**config.mk**
```make
export PLATFORM = asap7
export DESIGN_NAME = alu_cmd_sequencer_flat
export DESIGN_NICKNAME = d
export VERILOG_FILES = /design/src/rtl/alu_cmd_sequencer_if.sv /design/src/rtl/alu_cmd_sequencer.sv /design/src/flat_wrapper.sv
export SDC_FILE = /design/constraint.sdc
export NUM_CORES = 1
export LEC_CHECK = 0
export BUFFER_PORTS_ARGS = -buffer_cell BUFx2_ASAP7_75t_R
export CAP_MARGIN = 10
export CORE_MARGIN = 1.5
export CORE_UTILIZATION = 52
export CORNER = WC
export DETAILED_ROUTE_END_ITERATION = 10
export PLACE_DENSITY = 0.74
export SYNTH_ARGS = -nofsm -noshare
export SYNTH_HDL_FRONTEND = slang
export SYNTH_SLANG_ARGS = --single-unit
```
**constraint.sdc**
```tcl
# times in ps, capacitances in fF
create_clock -name clk -period 610 [get_ports clk]
set_input_delay 91.5 -clock clk [delete_from_list [all_inputs] [get_ports clk]]
set_output_delay 91.5 -clock clk [all_outputs]
set_load 5 [all_outputs]
```
**src/rtl/alu_cmd_sequencer_if.sv**
```systemverilog
// ============================================================================
// Module   : alu_cmd_sequencer_if
// Brief    : Command, ALU-side and response signals of alu_cmd_sequencer.
// Revision : 1.0 - initial release
// ============================================================================
`default_nettype none

interface alu_cmd_sequencer_if #(
    parameter int WIDTH = 8,
    parameter int TAG_W = 4
);
    logic             cmd_valid;
    logic             cmd_ready;
    logic [2:0]       cmd_op;
    logic [WIDTH-1:0] cmd_a;
    logic [WIDTH-1:0] cmd_b;
    logic [TAG_W-1:0] cmd_tag;

    logic [WIDTH-1:0] alu_a;
    logic [WIDTH-1:0] alu_b;
    logic [2:0]       alu_op;
    logic             alu_en;
    logic [WIDTH-1:0] alu_result;
    logic             alu_zero;
    logic             alu_overflow;

    logic             rsp_valid;
    logic             rsp_ready;
    logic [WIDTH-1:0] rsp_result;
    logic             rsp_zero;
    logic             rsp_overflow;
    logic [TAG_W-1:0] rsp_tag;

    // Sequencer side: drives the ALU and the response channel.
    modport master (
        input  cmd_valid, cmd_op, cmd_a, cmd_b, cmd_tag,
        output cmd_ready,
        output alu_a, alu_b, alu_op, alu_en,
        input  alu_result, alu_zero, alu_overflow,
        output rsp_valid, rsp_result, rsp_zero, rsp_overflow, rsp_tag,
        input  rsp_ready
    );

    // Environment side: command producer, ALU and response consumer.
    modport slave (
        output cmd_valid, cmd_op, cmd_a, cmd_b, cmd_tag,
        input  cmd_ready,
        input  alu_a, alu_b, alu_op, alu_en,
        output alu_result, alu_zero, alu_overflow,
        input  rsp_valid, rsp_result, rsp_zero, rsp_overflow, rsp_tag,
        output rsp_ready
    );
endinterface

`default_nettype wire

```
**src/rtl/alu_cmd_sequencer.sv**
```systemverilog
// ============================================================================
// Module   : alu_cmd_sequencer
// Brief    : Buffers tagged ALU commands, issues them one at a time to a
//            registered ALU and returns tagged responses in command order.
// Revision : 1.0 - initial release
// ============================================================================
`default_nettype none

module alu_cmd_sequencer #(
    parameter int WIDTH      = 8,
    parameter int FIFO_DEPTH = 4,
    parameter int TAG_W      = 4
) (
    input  wire logic           clk,
    input  wire logic           reset,
    alu_cmd_sequencer_if.master bus,
    output logic                busy,
    output logic [15:0]         done_count
);
    localparam int AW = $clog2(FIFO_DEPTH);
    localparam logic [AW:0] FULL_COUNT = (AW + 1)'(FIFO_DEPTH);

    localparam logic [2:0] OP_ADD = 3'b000;
    localparam logic [2:0] OP_SUB = 3'b001;

    localparam logic [1:0] ST_IDLE    = 2'd0;
    localparam logic [1:0] ST_ISSUE   = 2'd1;
    localparam logic [1:0] ST_CAPTURE = 2'd2;
    localparam logic [1:0] ST_RESP    = 2'd3;

    typedef struct packed {
        logic [2:0]       op;
        logic [WIDTH-1:0] a;
        logic [WIDTH-1:0] b;
        logic [TAG_W-1:0] tag;
    } cmd_t;

    cmd_t             mem_q [FIFO_DEPTH];
    logic [AW-1:0]    wr_ptr_q, wr_ptr_d;
    logic [AW-1:0]    rd_ptr_q, rd_ptr_d;
    logic [AW:0]      count_q, count_d;
    logic [1:0]       state_q, state_d;
    cmd_t             iss_q, iss_d;
    logic             alu_en_q, alu_en_d;
    logic             rsp_valid_q, rsp_valid_d;
    logic [WIDTH-1:0] rsp_result_q, rsp_result_d;
    logic             rsp_zero_q, rsp_zero_d;
    logic             rsp_overflow_q, rsp_overflow_d;
    logic [TAG_W-1:0] rsp_tag_q, rsp_tag_d;
    logic [15:0]      done_count_q, done_count_d;

    logic push;
    logic pop;
    logic fifo_empty;
    logic rsp_hs;
    cmd_t cmd_in;

    assign cmd_in = '{op: bus.cmd_op, a: bus.cmd_a, b: bus.cmd_b, tag: bus.cmd_tag};

    always_comb begin
        fifo_empty = (count_q == '0);
        push       = bus.cmd_valid && (count_q != FULL_COUNT);
        rsp_hs     = rsp_valid_q && bus.rsp_ready;
        // A pop always hands the head straight to the ISSUE cycle.
        pop        = !fifo_empty &&
                     ((state_q == ST_IDLE) || ((state_q == ST_RESP) && rsp_hs));

        wr_ptr_d       = push ? wr_ptr_q + 1'b1 : wr_ptr_q;
        rd_ptr_d       = pop  ? rd_ptr_q + 1'b1 : rd_ptr_q;
        count_d        = count_q;
        state_d        = state_q;
        iss_d          = pop ? mem_q[rd_ptr_q] : iss_q;
        alu_en_d       = pop;
        rsp_valid_d    = rsp_valid_q;
        rsp_result_d   = rsp_result_q;
        rsp_zero_d     = rsp_zero_q;
        rsp_overflow_d = rsp_overflow_q;
        rsp_tag_d      = rsp_tag_q;
        done_count_d   = rsp_hs ? done_count_q + 16'd1 : done_count_q;

        case ({push, pop})
            2'b10:   count_d = count_q + 1'b1;
            2'b01:   count_d = count_q - 1'b1;
            default: count_d = count_q;
        endcase

        case (state_q)
            ST_IDLE: begin
                if (pop) state_d = ST_ISSUE;
            end
            ST_ISSUE: begin
                state_d = ST_CAPTURE;
            end
            ST_CAPTURE: begin
                // Logical ops leave the ALU overflow register untouched.
                rsp_result_d   = bus.alu_result;
                rsp_zero_d     = bus.alu_zero;
                rsp_overflow_d = bus.alu_overflow &&
                                 ((iss_q.op == OP_ADD) || (iss_q.op == OP_SUB));
                rsp_tag_d      = iss_q.tag;
                rsp_valid_d    = 1'b1;
                state_d        = ST_RESP;
            end
            default: begin
                if (rsp_hs) begin
                    rsp_valid_d = 1'b0;
                    state_d     = pop ? ST_ISSUE : ST_IDLE;
                end
            end
        endcase
    end

    always_ff @(posedge clk) begin
        if (push) mem_q[wr_ptr_q] <= cmd_in;
    end

    always_ff @(posedge clk or posedge reset) begin
        if (reset) begin
            wr_ptr_q       <= '0;
            rd_ptr_q       <= '0;
            count_q        <= '0;
            state_q        <= ST_IDLE;
            iss_q          <= '0;
            alu_en_q       <= 1'b0;
            rsp_valid_q    <= 1'b0;
            rsp_result_q   <= '0;
            rsp_zero_q     <= 1'b0;
            rsp_overflow_q <= 1'b0;
            rsp_tag_q      <= '0;
            done_count_q   <= '0;
        end else begin
            wr_ptr_q       <= wr_ptr_d;
            rd_ptr_q       <= rd_ptr_d;
            count_q        <= count_d;
            state_q        <= state_d;
            iss_q          <= iss_d;
            alu_en_q       <= alu_en_d;
            rsp_valid_q    <= rsp_valid_d;
            rsp_result_q   <= rsp_result_d;
            rsp_zero_q     <= rsp_zero_d;
            rsp_overflow_q <= rsp_overflow_d;
            rsp_tag_q      <= rsp_tag_d;
            done_count_q   <= done_count_d;
        end
    end

    assign bus.cmd_ready    = (count_q != FULL_COUNT);
    assign bus.alu_a        = iss_q.a;
    assign bus.alu_b        = iss_q.b;
    assign bus.alu_op       = iss_q.op;
    assign bus.alu_en       = alu_en_q;
    assign bus.rsp_valid    = rsp_valid_q;
    assign bus.rsp_result   = rsp_result_q;
    assign bus.rsp_zero     = rsp_zero_q;
    assign bus.rsp_overflow = rsp_overflow_q;
    assign bus.rsp_tag      = rsp_tag_q;
    assign busy             = (state_q != ST_IDLE) || !fifo_empty;
    assign done_count       = done_count_q;

endmodule

`default_nettype wire

```
**src/flat_wrapper.sv**
```systemverilog
// flat-port wrapper written by rule: the top's interface ports become plain ports
module alu_cmd_sequencer_flat 
#(
    parameter int WIDTH      = 8,
    parameter int FIFO_DEPTH = 4,
    parameter int TAG_W      = 4
)
  (clk, reset, busy, done_count, bus_cmd_valid, bus_cmd_op, bus_cmd_a, bus_cmd_b, bus_cmd_tag, bus_cmd_ready, bus_alu_a, bus_alu_b, bus_alu_op, bus_alu_en, bus_alu_result, bus_alu_zero, bus_alu_overflow, bus_rsp_valid, bus_rsp_result, bus_rsp_zero, bus_rsp_overflow, bus_rsp_tag, bus_rsp_ready);
  alu_cmd_sequencer_if #(.WIDTH(WIDTH), .TAG_W(TAG_W)) bus_i ();
  input  wire logic clk;
  input  wire logic reset;
  output logic busy;
  output logic [15:0] done_count;
  input wire logic [$bits(bus_i.cmd_valid)-1:0] bus_cmd_valid;
  input wire logic [$bits(bus_i.cmd_op)-1:0] bus_cmd_op;
  input wire logic [$bits(bus_i.cmd_a)-1:0] bus_cmd_a;
  input wire logic [$bits(bus_i.cmd_b)-1:0] bus_cmd_b;
  input wire logic [$bits(bus_i.cmd_tag)-1:0] bus_cmd_tag;
  output wire logic [$bits(bus_i.cmd_ready)-1:0] bus_cmd_ready;
  output wire logic [$bits(bus_i.alu_a)-1:0] bus_alu_a;
  output wire logic [$bits(bus_i.alu_b)-1:0] bus_alu_b;
  output wire logic [$bits(bus_i.alu_op)-1:0] bus_alu_op;
  output wire logic [$bits(bus_i.alu_en)-1:0] bus_alu_en;
  input wire logic [$bits(bus_i.alu_result)-1:0] bus_alu_result;
  input wire logic [$bits(bus_i.alu_zero)-1:0] bus_alu_zero;
  input wire logic [$bits(bus_i.alu_overflow)-1:0] bus_alu_overflow;
  output wire logic [$bits(bus_i.rsp_valid)-1:0] bus_rsp_valid;
  output wire logic [$bits(bus_i.rsp_result)-1:0] bus_rsp_result;
  output wire logic [$bits(bus_i.rsp_zero)-1:0] bus_rsp_zero;
  output wire logic [$bits(bus_i.rsp_overflow)-1:0] bus_rsp_overflow;
  output wire logic [$bits(bus_i.rsp_tag)-1:0] bus_rsp_tag;
  input wire logic [$bits(bus_i.rsp_ready)-1:0] bus_rsp_ready;
  assign bus_i.cmd_valid = bus_cmd_valid;
  assign bus_i.cmd_op = bus_cmd_op;
  assign bus_i.cmd_a = bus_cmd_a;
  assign bus_i.cmd_b = bus_cmd_b;
  assign bus_i.cmd_tag = bus_cmd_tag;
  assign bus_cmd_ready = bus_i.cmd_ready;
  assign bus_alu_a = bus_i.alu_a;
  assign bus_alu_b = bus_i.alu_b;
  assign bus_alu_op = bus_i.alu_op;
  assign bus_alu_en = bus_i.alu_en;
  assign bus_i.alu_result = bus_alu_result;
  assign bus_i.alu_zero = bus_alu_zero;
  assign bus_i.alu_overflow = bus_alu_overflow;
  assign bus_rsp_valid = bus_i.rsp_valid;
  assign bus_rsp_result = bus_i.rsp_result;
  assign bus_rsp_zero = bus_i.rsp_zero;
  assign bus_rsp_overflow = bus_i.rsp_overflow;
  assign bus_rsp_tag = bus_i.rsp_tag;
  assign bus_i.rsp_ready = bus_rsp_ready;
  alu_cmd_sequencer #(.WIDTH(WIDTH), .FIFO_DEPTH(FIFO_DEPTH), .TAG_W(TAG_W)) u_core (.clk(clk), .reset(reset), .bus(bus_i), .busy(busy), .done_count(done_count));
endmodule
```
Word level (Yosys, flattened, before mapping)
Memories as Yosys holds them, arrays and structs flattened. A register that Yosys moved wholly into a read port is not among the register bits.
Cells that the tools add are included.
W data, S select, Z words.
{"block": "word_totals", "regBits": 41, "ram_bits": 92, "inputBits": 37, "output_inout_bits": 53, "word_cells": 54, "mem_count": 1}
{"block": "op_classes", "n_addsub": 5, "eq_ne": 8, "mux": 9, "bitwise_logic": 1, "n_reduce_logical": 19}
{"memory": "u_core.mem_q", "depth": 4, "word_bits": 23, "read_ports": 1, "rd_clocked_by_memory_dff": 1, "write_ports": 1, "line": "alu_cmd_sequencer.sv:38", "rtl": "cmd_t mem_q [FIFO_DEPTH];"}
{"cell": "$add A16 B1 Y16 const B", "count": 1}
{"cell": "$eq A2 B2 Y1 const B", "count": 3}
{"cell": "$logic_not A3 Y1", "count": 2}
{"cell": "$pmux W2 S3", "count": 1}
{"cell": "$pmux W3 S2", "count": 1}
{"cell": "$reduce_bool A2 Y1", "count": 3}
{"cell": "$logic_and A1 B1 Y1", "count": 5}
{"cell": "$add A2 B1 Y2 const B", "count": 2}
{"cell": "$eq A2 B1 Y1 const B", "count": 2}
{"cell": "$mux W1", "count": 4}
{"cell": "$mux W2", "count": 2}
{"cell": "$reduce_and A2 Y1", "count": 2}
{"cell": "$reduce_bool A4 Y1", "count": 1}
{"cell": "$add A3 B1 Y3 const B", "count": 1}
{"cell": "$eq A3 B1 Y1 const B", "count": 1}
{"cell": "$logic_or A1 B1 Y1", "count": 3}
{"cell": "$ne A3 B3 Y1 const B", "count": 1}
{"cell": "$sub A3 B1 Y3 const B", "count": 1}
{"cell": "$logic_not A2 Y1", "count": 1}
{"cell": "$ne A2 B1 Y1 const B", "count": 1}
{"cell": "$pmux W1 S2", "count": 1}
{"cell": "$reduce_or A2 Y1", "count": 1}
{"cell": "$logic_not A1 Y1", "count": 1}
{"cell": "$not A1 Y1", "count": 1}

Longest topological paths before layout
Gate-level depths: netlist of the first run.
{"block": "depth", "word_depth": 7, "depth_mapped": 9, "ltp_nobuf": 6}

Least setup slack after synthesis of the first run
No wires, ideal clock.
{"block": "synth_path", "path_kind": "register to register", "start": "register u_core.done_count_q[1] (netlist: u_core.done_count[1])", "end": "register u_core.done_count_q[15] (netlist: u_core.done_count[15])", "setup_ps": 39.8, "arrival_ps": 423.1, "required_ps": 570.2, "path_slack_ps": 147.1, "path_stages_with_launch": 6, "n_path_buf": 0, "period_less_slack_ps": 462.9, "path_cell_list": "DFFASRHQNx1 OR4x1 OR4x2 OR5x2 OR3x1 XNOR2x1"}
{"block": "synth_via", "elab_chain_cells": 1}
{"item": "start, declared", "line": "alu_cmd_sequencer.sv:50", "rtl": "logic [15:0] done_count_q, done_count_d;"}
{"item": "start signal, assigned", "line": "alu_cmd_sequencer.sv:143", "rtl": "done_count_q <= done_count_d;"}
{"item": "$add A16 B1 Y16", "line": "alu_cmd_sequencer.sv:79", "rtl": "done_count_d = rsp_hs ? done_count_q + 16'd1 : done_count_q;"}
Every way passes these cells.
A chain may end at the register's enable or synchronous reset.

Worst setup path after layout of the first run
{"block": "layout_path", "start": "register u_core.state_q[1]", "end": "register, netlist name u_core.bus.alu_b[6]"}
{"block": "layout_via", "elab_chain_cells": 4, "elab_cells_between_ends": 5, "classes_between": "1 x eq/ne; 4 x reduce/logical"}
{"item": "start, declared", "line": "alu_cmd_sequencer.sv:42", "rtl": "logic [1:0] state_q, state_d;"}
{"item": "start signal, assigned", "line": "alu_cmd_sequencer.sv:135", "rtl": "state_q <= state_d;"}
{"item": "$eq A2 B2 Y1", "line": "alu_cmd_sequencer.sv:66", "rtl": "((state_q == ST_IDLE) || ((state_q == ST_RESP) && rsp_hs));"}
{"item": "$logic_and A1 B1 Y1", "line": "alu_cmd_sequencer.sv:66"}
{"item": "$logic_or A1 B1 Y1 (*)", "line": "alu_cmd_sequencer.sv:66"}
{"item": "$logic_and A1 B1 Y1 (*)", "line": "alu_cmd_sequencer.sv:65", "rtl": "pop = !fifo_empty &&"}
Every way passes the cells marked *; elsewhere a longest branch is shown, timed or not.

==> results.json, run 1 <==
{
  "yosysWarnings": 1,
  "grt_pass1_vias": 6039,
  "setup-violations-final": 0,
  "drv_slew": 0,
  "dr.pass1.iters": 4,
  "cap_violations": 0,
  "portBuffers": 89,
  "internal_power_w": 0.0008214,
  "place_ws_ps": 108.0,
  "final_cells": 966,
  "pwr-share-comb": 0.420,
  "outcome": "finished, final reports clean",
  "period_share": 0.8378,
  "path_clk_slew_ps": 24,
  "endpoint_kind": "flop",
  "cts_tree": "built",
  "avgSynthCellArea_um2": 0.1393,
  "synth_simple_gate_area_frac": 0.1912,
  "crit_type": "flop to flop",
  "row_count": 51,
  "cpPeakStageDelay_ps": 97,
  "worstHoldPathType": "primary input to flop",
  "rsz0062_at_grt": "false",
  "ir_worst_vdd_v": 0.003117,
  "numPlacedInstances": 928,
  "cts_max_level": 4,
  "cts-root-buf": "BUFx4",
  "fin_nets": 888,
  "synth_xor_area_frac": 0.02874,
  "grt_overflow": 0,
  "wl_per_cell_um": 1.866,
  "die_y_um": 16.93,
  "initial_core_util": 0.5283,
  "switchingPower_w": 0.0004539,
  "synth.ff_latch_count": 156,
  "synth.distinct_cells": 29,
  "cp_top_family": "compound AO/OA/AOI/OAI gates",
  "cp_data_required_time_ps": 696,
  "worst_ep_arrival_time_ps": 597,
  "sw_frac_of_total": 0.3556,
  "cp_max_fo": 29,
  "drcViolationCount": 0,
  "synth_compound_area_frac": 0.1895,
  "finalHoldViolations": 0,
  "crit_chain": "BUFx2, NAND2x1, OA31x2, OR2x2, INVx2, OA211x2, AOI21x1",
  "syn_area_um2": 101.0,
  "syn_to_final_growth_pct": 14.15,
  "setup_tns_ps": 0,
  "drive_gt1_frac": 0.2731,
  "coreArea_um2": 191.1,
  "postCtsSetupRepairBufs": 0,
  "vias": 6400,
  "relSlewSlack": 0.3071,
  "finalCriticalPeriod_ps": 511.0,
  "die_w_um": 16.93,
  "clock_skew_ps": 8.040,
  "gp_congestion": 0.5330,
  "cts_sinks": 156,
  "antenna_left": 0,
  "grtUsageTotal": 0.07869,
  "cts_buffers": 17,
  "slowest_stage": "OA211x2",
  "pwr_density_cell_nw_per_um2": 11070,
  "p_clk_frac": 0.168,
  "worstSkewPairLatency_ps": 124,
  "seq_power_share": 0.412,
  "syn_inst": 725,
  "fin_total_pwr_w": 0.001276,
  "cts_buffer_depth": 2,
  "critical_path_buf_inv_count": 2,
  "ys_seq_area_frac": 0.5060,
  "drtIter0Drc": 114,
  "grt_max_degree": 49,
  "layout_setup_ws_ps": 98.96,
  "cp-start-kind": "flop",
  "place_hpwl_mm": 1.230,
  "dieArea_um2": 286.8,
  "synth-adder-area-share": 0,
  "n_antenna_cell": 0,
  "ioPinCount": 90,
  "synth_comb_area_leader": "simple AND/OR/NAND/NOR gates",
  "wl_mm": 1.803,
  "vias_per_cell": 6.625,
  "r2r_slack_ps": 99,
  "grt_pass1_wl_mm": 2.936,
  "max_freq_mhz": 1957,
  "p_leak_nw": 1131,
  "tightest_slew_ps": 221.7
}
==> routing by layer <==
metal / up-vias / GRT usage / routed length, um
M1: 2524 / - / -
M2: 3482 / 0.1763 / 699
M3: 341 / 0.1601 / 890
M4: 53 / 0.02685 / 169
M5: 0 / 0.02164 / 43
M6: 0 / 0 / 0
M7: - / 0 / 0
==> per-stage QoR <==
stage                 util  instance area (um2)  hold WS (ps)
global route        0.6031                115.3        0.8574
global placement    0.5734                109.6         84.54
floorplan                -                103.7         80.67
detailed placement  0.5734                109.6         84.50
CTS                 0.6008                114.8         2.904
finish              0.6031                115.3         5.406
==> layout by cell type, fill, tap and decap left out, types with 2 or more instances in the layout <==
cell / Yosys / layout
BUFx5: 0 / 3
BUFx10: 0 / 17
DFFASRHQNx1: 64 / 64
AO21x1: 104 / 104
OR3x1: 14 / 14
INVx4: 0 / 5
BUFx6f: 1 / 2
AND4x1: 13 / 13
BUFx3: 1 / 2
OR4x1: 4 / 4
OA211x2: 21 / 21
BUFx2: 60 / 103
INVx3: 0 / 3
AOI21x1: 23 / 23
NOR2x1: 99 / 99
TIEHIx1: 1 / 64
AND3x1: 5 / 5
OA21x2: 17 / 17
XNOR2x2: 17 / 17
DFFHQNx1: 92 / 92
BUFx4f: 0 / 2
NAND2x1: 44 / 44
OAI21x1: 4 / 4
INVx1: 83 / 80
AND2x2: 30 / 30
OR2x2: 6 / 6
AO221x1: 15 / 15
==> timing repair <==
| item | 4_1_cts | 5_1_grt |
|---|---|---|
| resized for setup | 0 | 0 |
| hold buffers | 0 | 6 |
| hold endpoints to repair | 0 | 14 |
==> power by group through the flow <==
| stage | Clock [W] | Combinational (W) | Sequential, W |
|---|---|---|---|
| 3_5_place_dp | 0 | 0.000536 | 0.000533 |
| 2_1_floorplan | 0 | 0.000480 | 0.000522 |
| 5_1_grt | 0.000224 | 0.000566 | 0.000533 |
| 4_1_cts | 0.000217 | 0.000539 | 0.000526 |
| 6_report | 0.000215 | 0.000536 | 0.000526 |
| 3_3_place_gp | 0 | 0.000530 | 0.000530 |
==> flip-flops by register name (all words and copies together) (netlist names), 3 cells and up <==
register,count
u_core.bus.rsp_tag,4
u_core.iss_q,4
u_core.bus.alu_b,8
u_core.bus.rsp_result,8
u_core.done_count,16
u_core.mem_q,92
u_core.bus.alu_op,3
u_core.count_q,3
u_core.bus.alu_a,8
==> worst paths after layout <==
path	startpoint	cells past startpoint	endpoint
setup / recovery	u_core.state_q[1]$_DFFE_PP0P_	7	u_core.bus.alu_b[6]$_DFFE_PP0P_
hold / removal	bus_cmd_a[6]	2	u_core.mem_q[3][18]$_DFFE_PP_
setup reg to reg	u_core.state_q[1]$_DFFE_PP0P_	7	u_core.bus.alu_b[6]$_DFFE_PP0P_
hold reg to reg	u_core.bus.alu_b[1]$_DFFE_PP0P_	1	u_core.bus.alu_b[1]$_DFFE_PP0P_
max in group asynchronous	reset	3	u_core.iss_q[0]$_DFFE_PP0P_
min in group asynchronous	reset	2	u_core.done_count[15]$_DFFE_PP0P_
==> area by class of cell <==
| type | count | area (um2) |
|---|---|---|
| Clock buffer | 25 | 4.636 |
| Clock inverter | 7 | 0.6124 |
| Fill cell | 990 | 75.85 |
| Inverter | 83 | 3.703 |
| Multi-Input combinational cell | 422 | 41.33 |
| Sequential cell | 156 | 51.09 |
| Tap cell | 102 | 2.974 |
| Tie cell | 64 | 2.799 |
| Timing Repair Buffer | 107 | 8.106 |
==> cells by family after synthesis <==
kind of cell | count (synthesis)
buffers and inverters | 146
AO/OA/AOI/OAI | 187
flip-flops | 156
AND/OR/NAND/NOR | 217
other | 1
XOR/XNOR | 18
==> synthesized netlist by cell type <==
library cell    n  area, um2
INVx1          83      3.630
NAND2x1        44      3.849
AOI22x1         1     0.1458
BUFx6f          1     0.1458
XNOR2x1         1     0.1750
AND4x1         13      1.327
DFFHQNx1       92      26.83
AOI21x1        23      2.683
BUFx2          60      4.374
AND2x2         30      2.624
OA21x2         17      1.735
OR5x2           1     0.1312
OAI22x1         1     0.1458
DFFASRHQNx1    64      24.26
OR3x1          14      1.225
OR2x2           6     0.5249
BUFx12f         1     0.2624
AND3x1          5     0.4374
AO221x1        15      2.187
AO21x1        104      9.098
BUFx3           1    0.08748
OAI21x1         4     0.4666
OA31x2          1     0.2187
OR4x2           1     0.1166
XNOR2x2        17      2.726
OA211x2        21      2.449
OR4x1           4     0.4082
TIEHIx1         1    0.04374
NOR2x1         99      8.661
Note: power is estimated with default switching activity, not from simulation.
==> run 2, diff against run 1 <==
==> constraint.sdc (replaced) <==
# times in ps, capacitances in fF
create_clock -name clk -period 495 [get_ports clk]
set_input_delay 74.25 -clock clk [delete_from_list [all_inputs] [get_ports clk]]
set_output_delay 74.25 -clock clk [all_outputs]
set_load 5 [all_outputs]
==> run 2 against run 1 <==
Against the previous run:
- critical path depth down 3
- sequential cell count stayed put
- sequential power increased by 22%
- worst setup slack got worse by 73 ps
- power is 24% higher
- first-iteration DRC count rose by 41%
- routed wire length up 4.6%
- combinational power rose by 27%
- cell count is 3.2% higher
- largest power group unchanged
==> results.json, run 2 (synthesis results as in run 1) <==
{
  "outcome": "finished, final reports clean",
  "p_leak_nw": 1168,
  "die_w_um": 16.93,
  "antenna_left": 0,
  "grtUsageTotal": 0.08116,
  "drive_gt1_frac": 0.2983,
  "dieArea_um2": 286.8,
  "dr.pass1.iters": 4,
  "finalCriticalPeriod_ps": 468.6,
  "wl_m2_um": 750,
  "cts-root-buf": "BUFx4",
  "max_freq_mhz": 2134,
  "rsz0062_at_grt": "false",
  "crit_type": "flop to output port",
  "highest_layer": "M5",
  "worst_ep_arrival_time_ps": 394,
  "stdcell_area_um2": 117.6,
  "tightest_slew_ps": 150.3,
  "wl_m4_um": 153,
  "drv_slew": 0,
  "fin_nets": 919,
  "sw_frac_of_total": 0.3553,
  "ir_worst_vdd_v": 0.004263,
  "gp_congestion": 0.5499,
  "cp_max_fo": 5,
  "portBuffers": 89,
  "coreArea_um2": 191.1,
  "path_clk_slew_ps": 23,
  "placed_cell_area_um2": 110.6,
  "grt_pass1_wl_mm": 3.030,
  "finalHoldViolations": 0,
  "grt_max_degree": 59,
  "cts_buffer_depth": 2,
  "cap_violations": 0,
  "largest_reg_flops": 92,
  "setup_tns_ps": 0,
  "cts_sinks": 156,
  "cp_data_required_time_ps": 421,
  "most-common-layout-cells": "130 x BUFx2, 104 x AO21x1, 99 x NOR2x1",
  "place_hpwl_mm": 1.276,
  "internal_power_w": 0.001018,
  "vias": 6543,
  "drtIter0Drc": 161,
  "final_common_cell": "BUFx2",
  "grt_pass1_vias": 6286,
  "n_antenna_cell": 0,
  "pwr_density_cell_nw_per_um2": 13450,
  "cts_buffers": 17,
  "wl_per_cell_um": 1.892,
  "worstSkewPairLatency_ps": 123,
  "switchingPower_w": 0.0005619,
  "syn_to_final_growth_pct": 16.43,
  "worstHoldPathType": "primary input to asynchronous set/reset pin",
  "cp-start-kind": "flop",
  "drcViolationCount": 0,
  "cts_tree": "built",
  "period_share": 0.9467,
  "wl_mm": 1.886,
  "routed-wl-m3_um": 934,
  "postCtsSetupRepairBufs": 0,
  "die_y_um": 16.93,
  "ioPinCount": 90,
  "endpoint_kind": "output port",
  "grt_overflow": 0,
  "row_count": 51,
  "r2r_slack_ps": 34,
  "pwr-share-comb": 0.431,
  "clock_skew_ps": 7.612,
  "initial_core_util": 0.5283,
  "p_clk_frac": 0.162,
  "relSlewSlack": 0.5302,
  "vias_per_cell": 6.563,
  "setup-violations-final": 0,
  "regMostFlops": "u_core.mem_q",
  "cts_max_level": 4,
  "seq_power_share": 0.407
}
==> run 2: cell count changes in the layout (fill, tap and decap cells not counted), sizes merged <==
cell	delta
BUF	+33
INV	-2
==> run 2: routing by layer <==
layer | up-vias | track usage
M7 | - | 0
M6 | 0 | 0
M5 | 0 | 0.02135
M4 | 51 | 0.02370
M3 | 309 | 0.1666
M2 | 3597 | 0.1843
M1 | 2586 | -
==> run 2: worst max-delay path, stage by stage (launching register included) <==
cell and delay, ps:
DFFASRHQNx1 112, AND3x1 63, AND3x1 41, INVx1 12
BUFx2 40
==> run 2: through the flow <==
stage | setup WS [ps] | hold slack, ps | instances | total power (W) | utilization
floorplan | 32.12 | 80.67 | 788 | 0.001235 | -
global placement | 48.94 | 84.37 | 939 | 0.001317 | 0.5789
detailed placement | 44.26 | 85.95 | 939 | 0.001330 | 0.5789
CTS | 23.46 | 0.8154 | 996 | 0.001588 | 0.6148
global route | 11.54 | 8.428 | 997 | 0.001638 | 0.6152
finish | 26.39 | 12.14 | 997 | 0.001582 | 0.6152
==> run 2: worst paths after layout <==
path	startpoint	end	cells past startpoint
worst max-delay path	u_core.count_q[1]$_DFFE_PP0P_	busy	4
max in group asynchronous	reset	u_core.bus.rsp_valid$_DFFE_PP0P_	4
worst min-delay path	reset	u_core.done_count[14]$_DFFE_PP0P_	3
min in group clk	bus_rsp_ready	u_core.bus.rsp_valid$_DFFE_PP0P_	4
worst min register to register	u_core.bus.alu_b[6]$_DFFE_PP0P_	u_core.bus.alu_b[6]$_DFFE_PP0P_	1
worst max register to register	u_core.state_q[0]$_DFFE_PP0P_	u_core.iss_q[0]$_DFFE_PP0P_	7
==> run 2: what timing repair did <==
action                                  4_1_cts  5_1_grt
hold endpoints to repair                    122        1
hold buffers                                 25        1
resized for setup                             0        0
endpoints found under the setup margin        0        0
==> run 2: final cells by class <==
cell class / instances / area, um2
flip-flops and latches: 156 / 51.09
repair buffers: 138 / 10.61
inverters: 83 / 3.703
well taps: 102 / 2.974
fillers: 978 / 73.54
multi-input cells: 422 / 41.33
clock inverters: 5 / 0.3645
clock buffers: 27 / 4.680
tie cells: 64 / 2.799
==> run 2: power by group through the flow <==
stage	combinational [W]	clock, W	sequential [W]
2_1_floorplan	0.000591	0	0.000643
4_1_cts	0.000685	0.000259	0.000644
6_report	0.000682	0.000256	0.000643
5_1_grt	0.000718	0.000268	0.000652
3_5_place_dp	0.000678	0	0.000652
3_3_place_gp	0.000668	0	0.000649
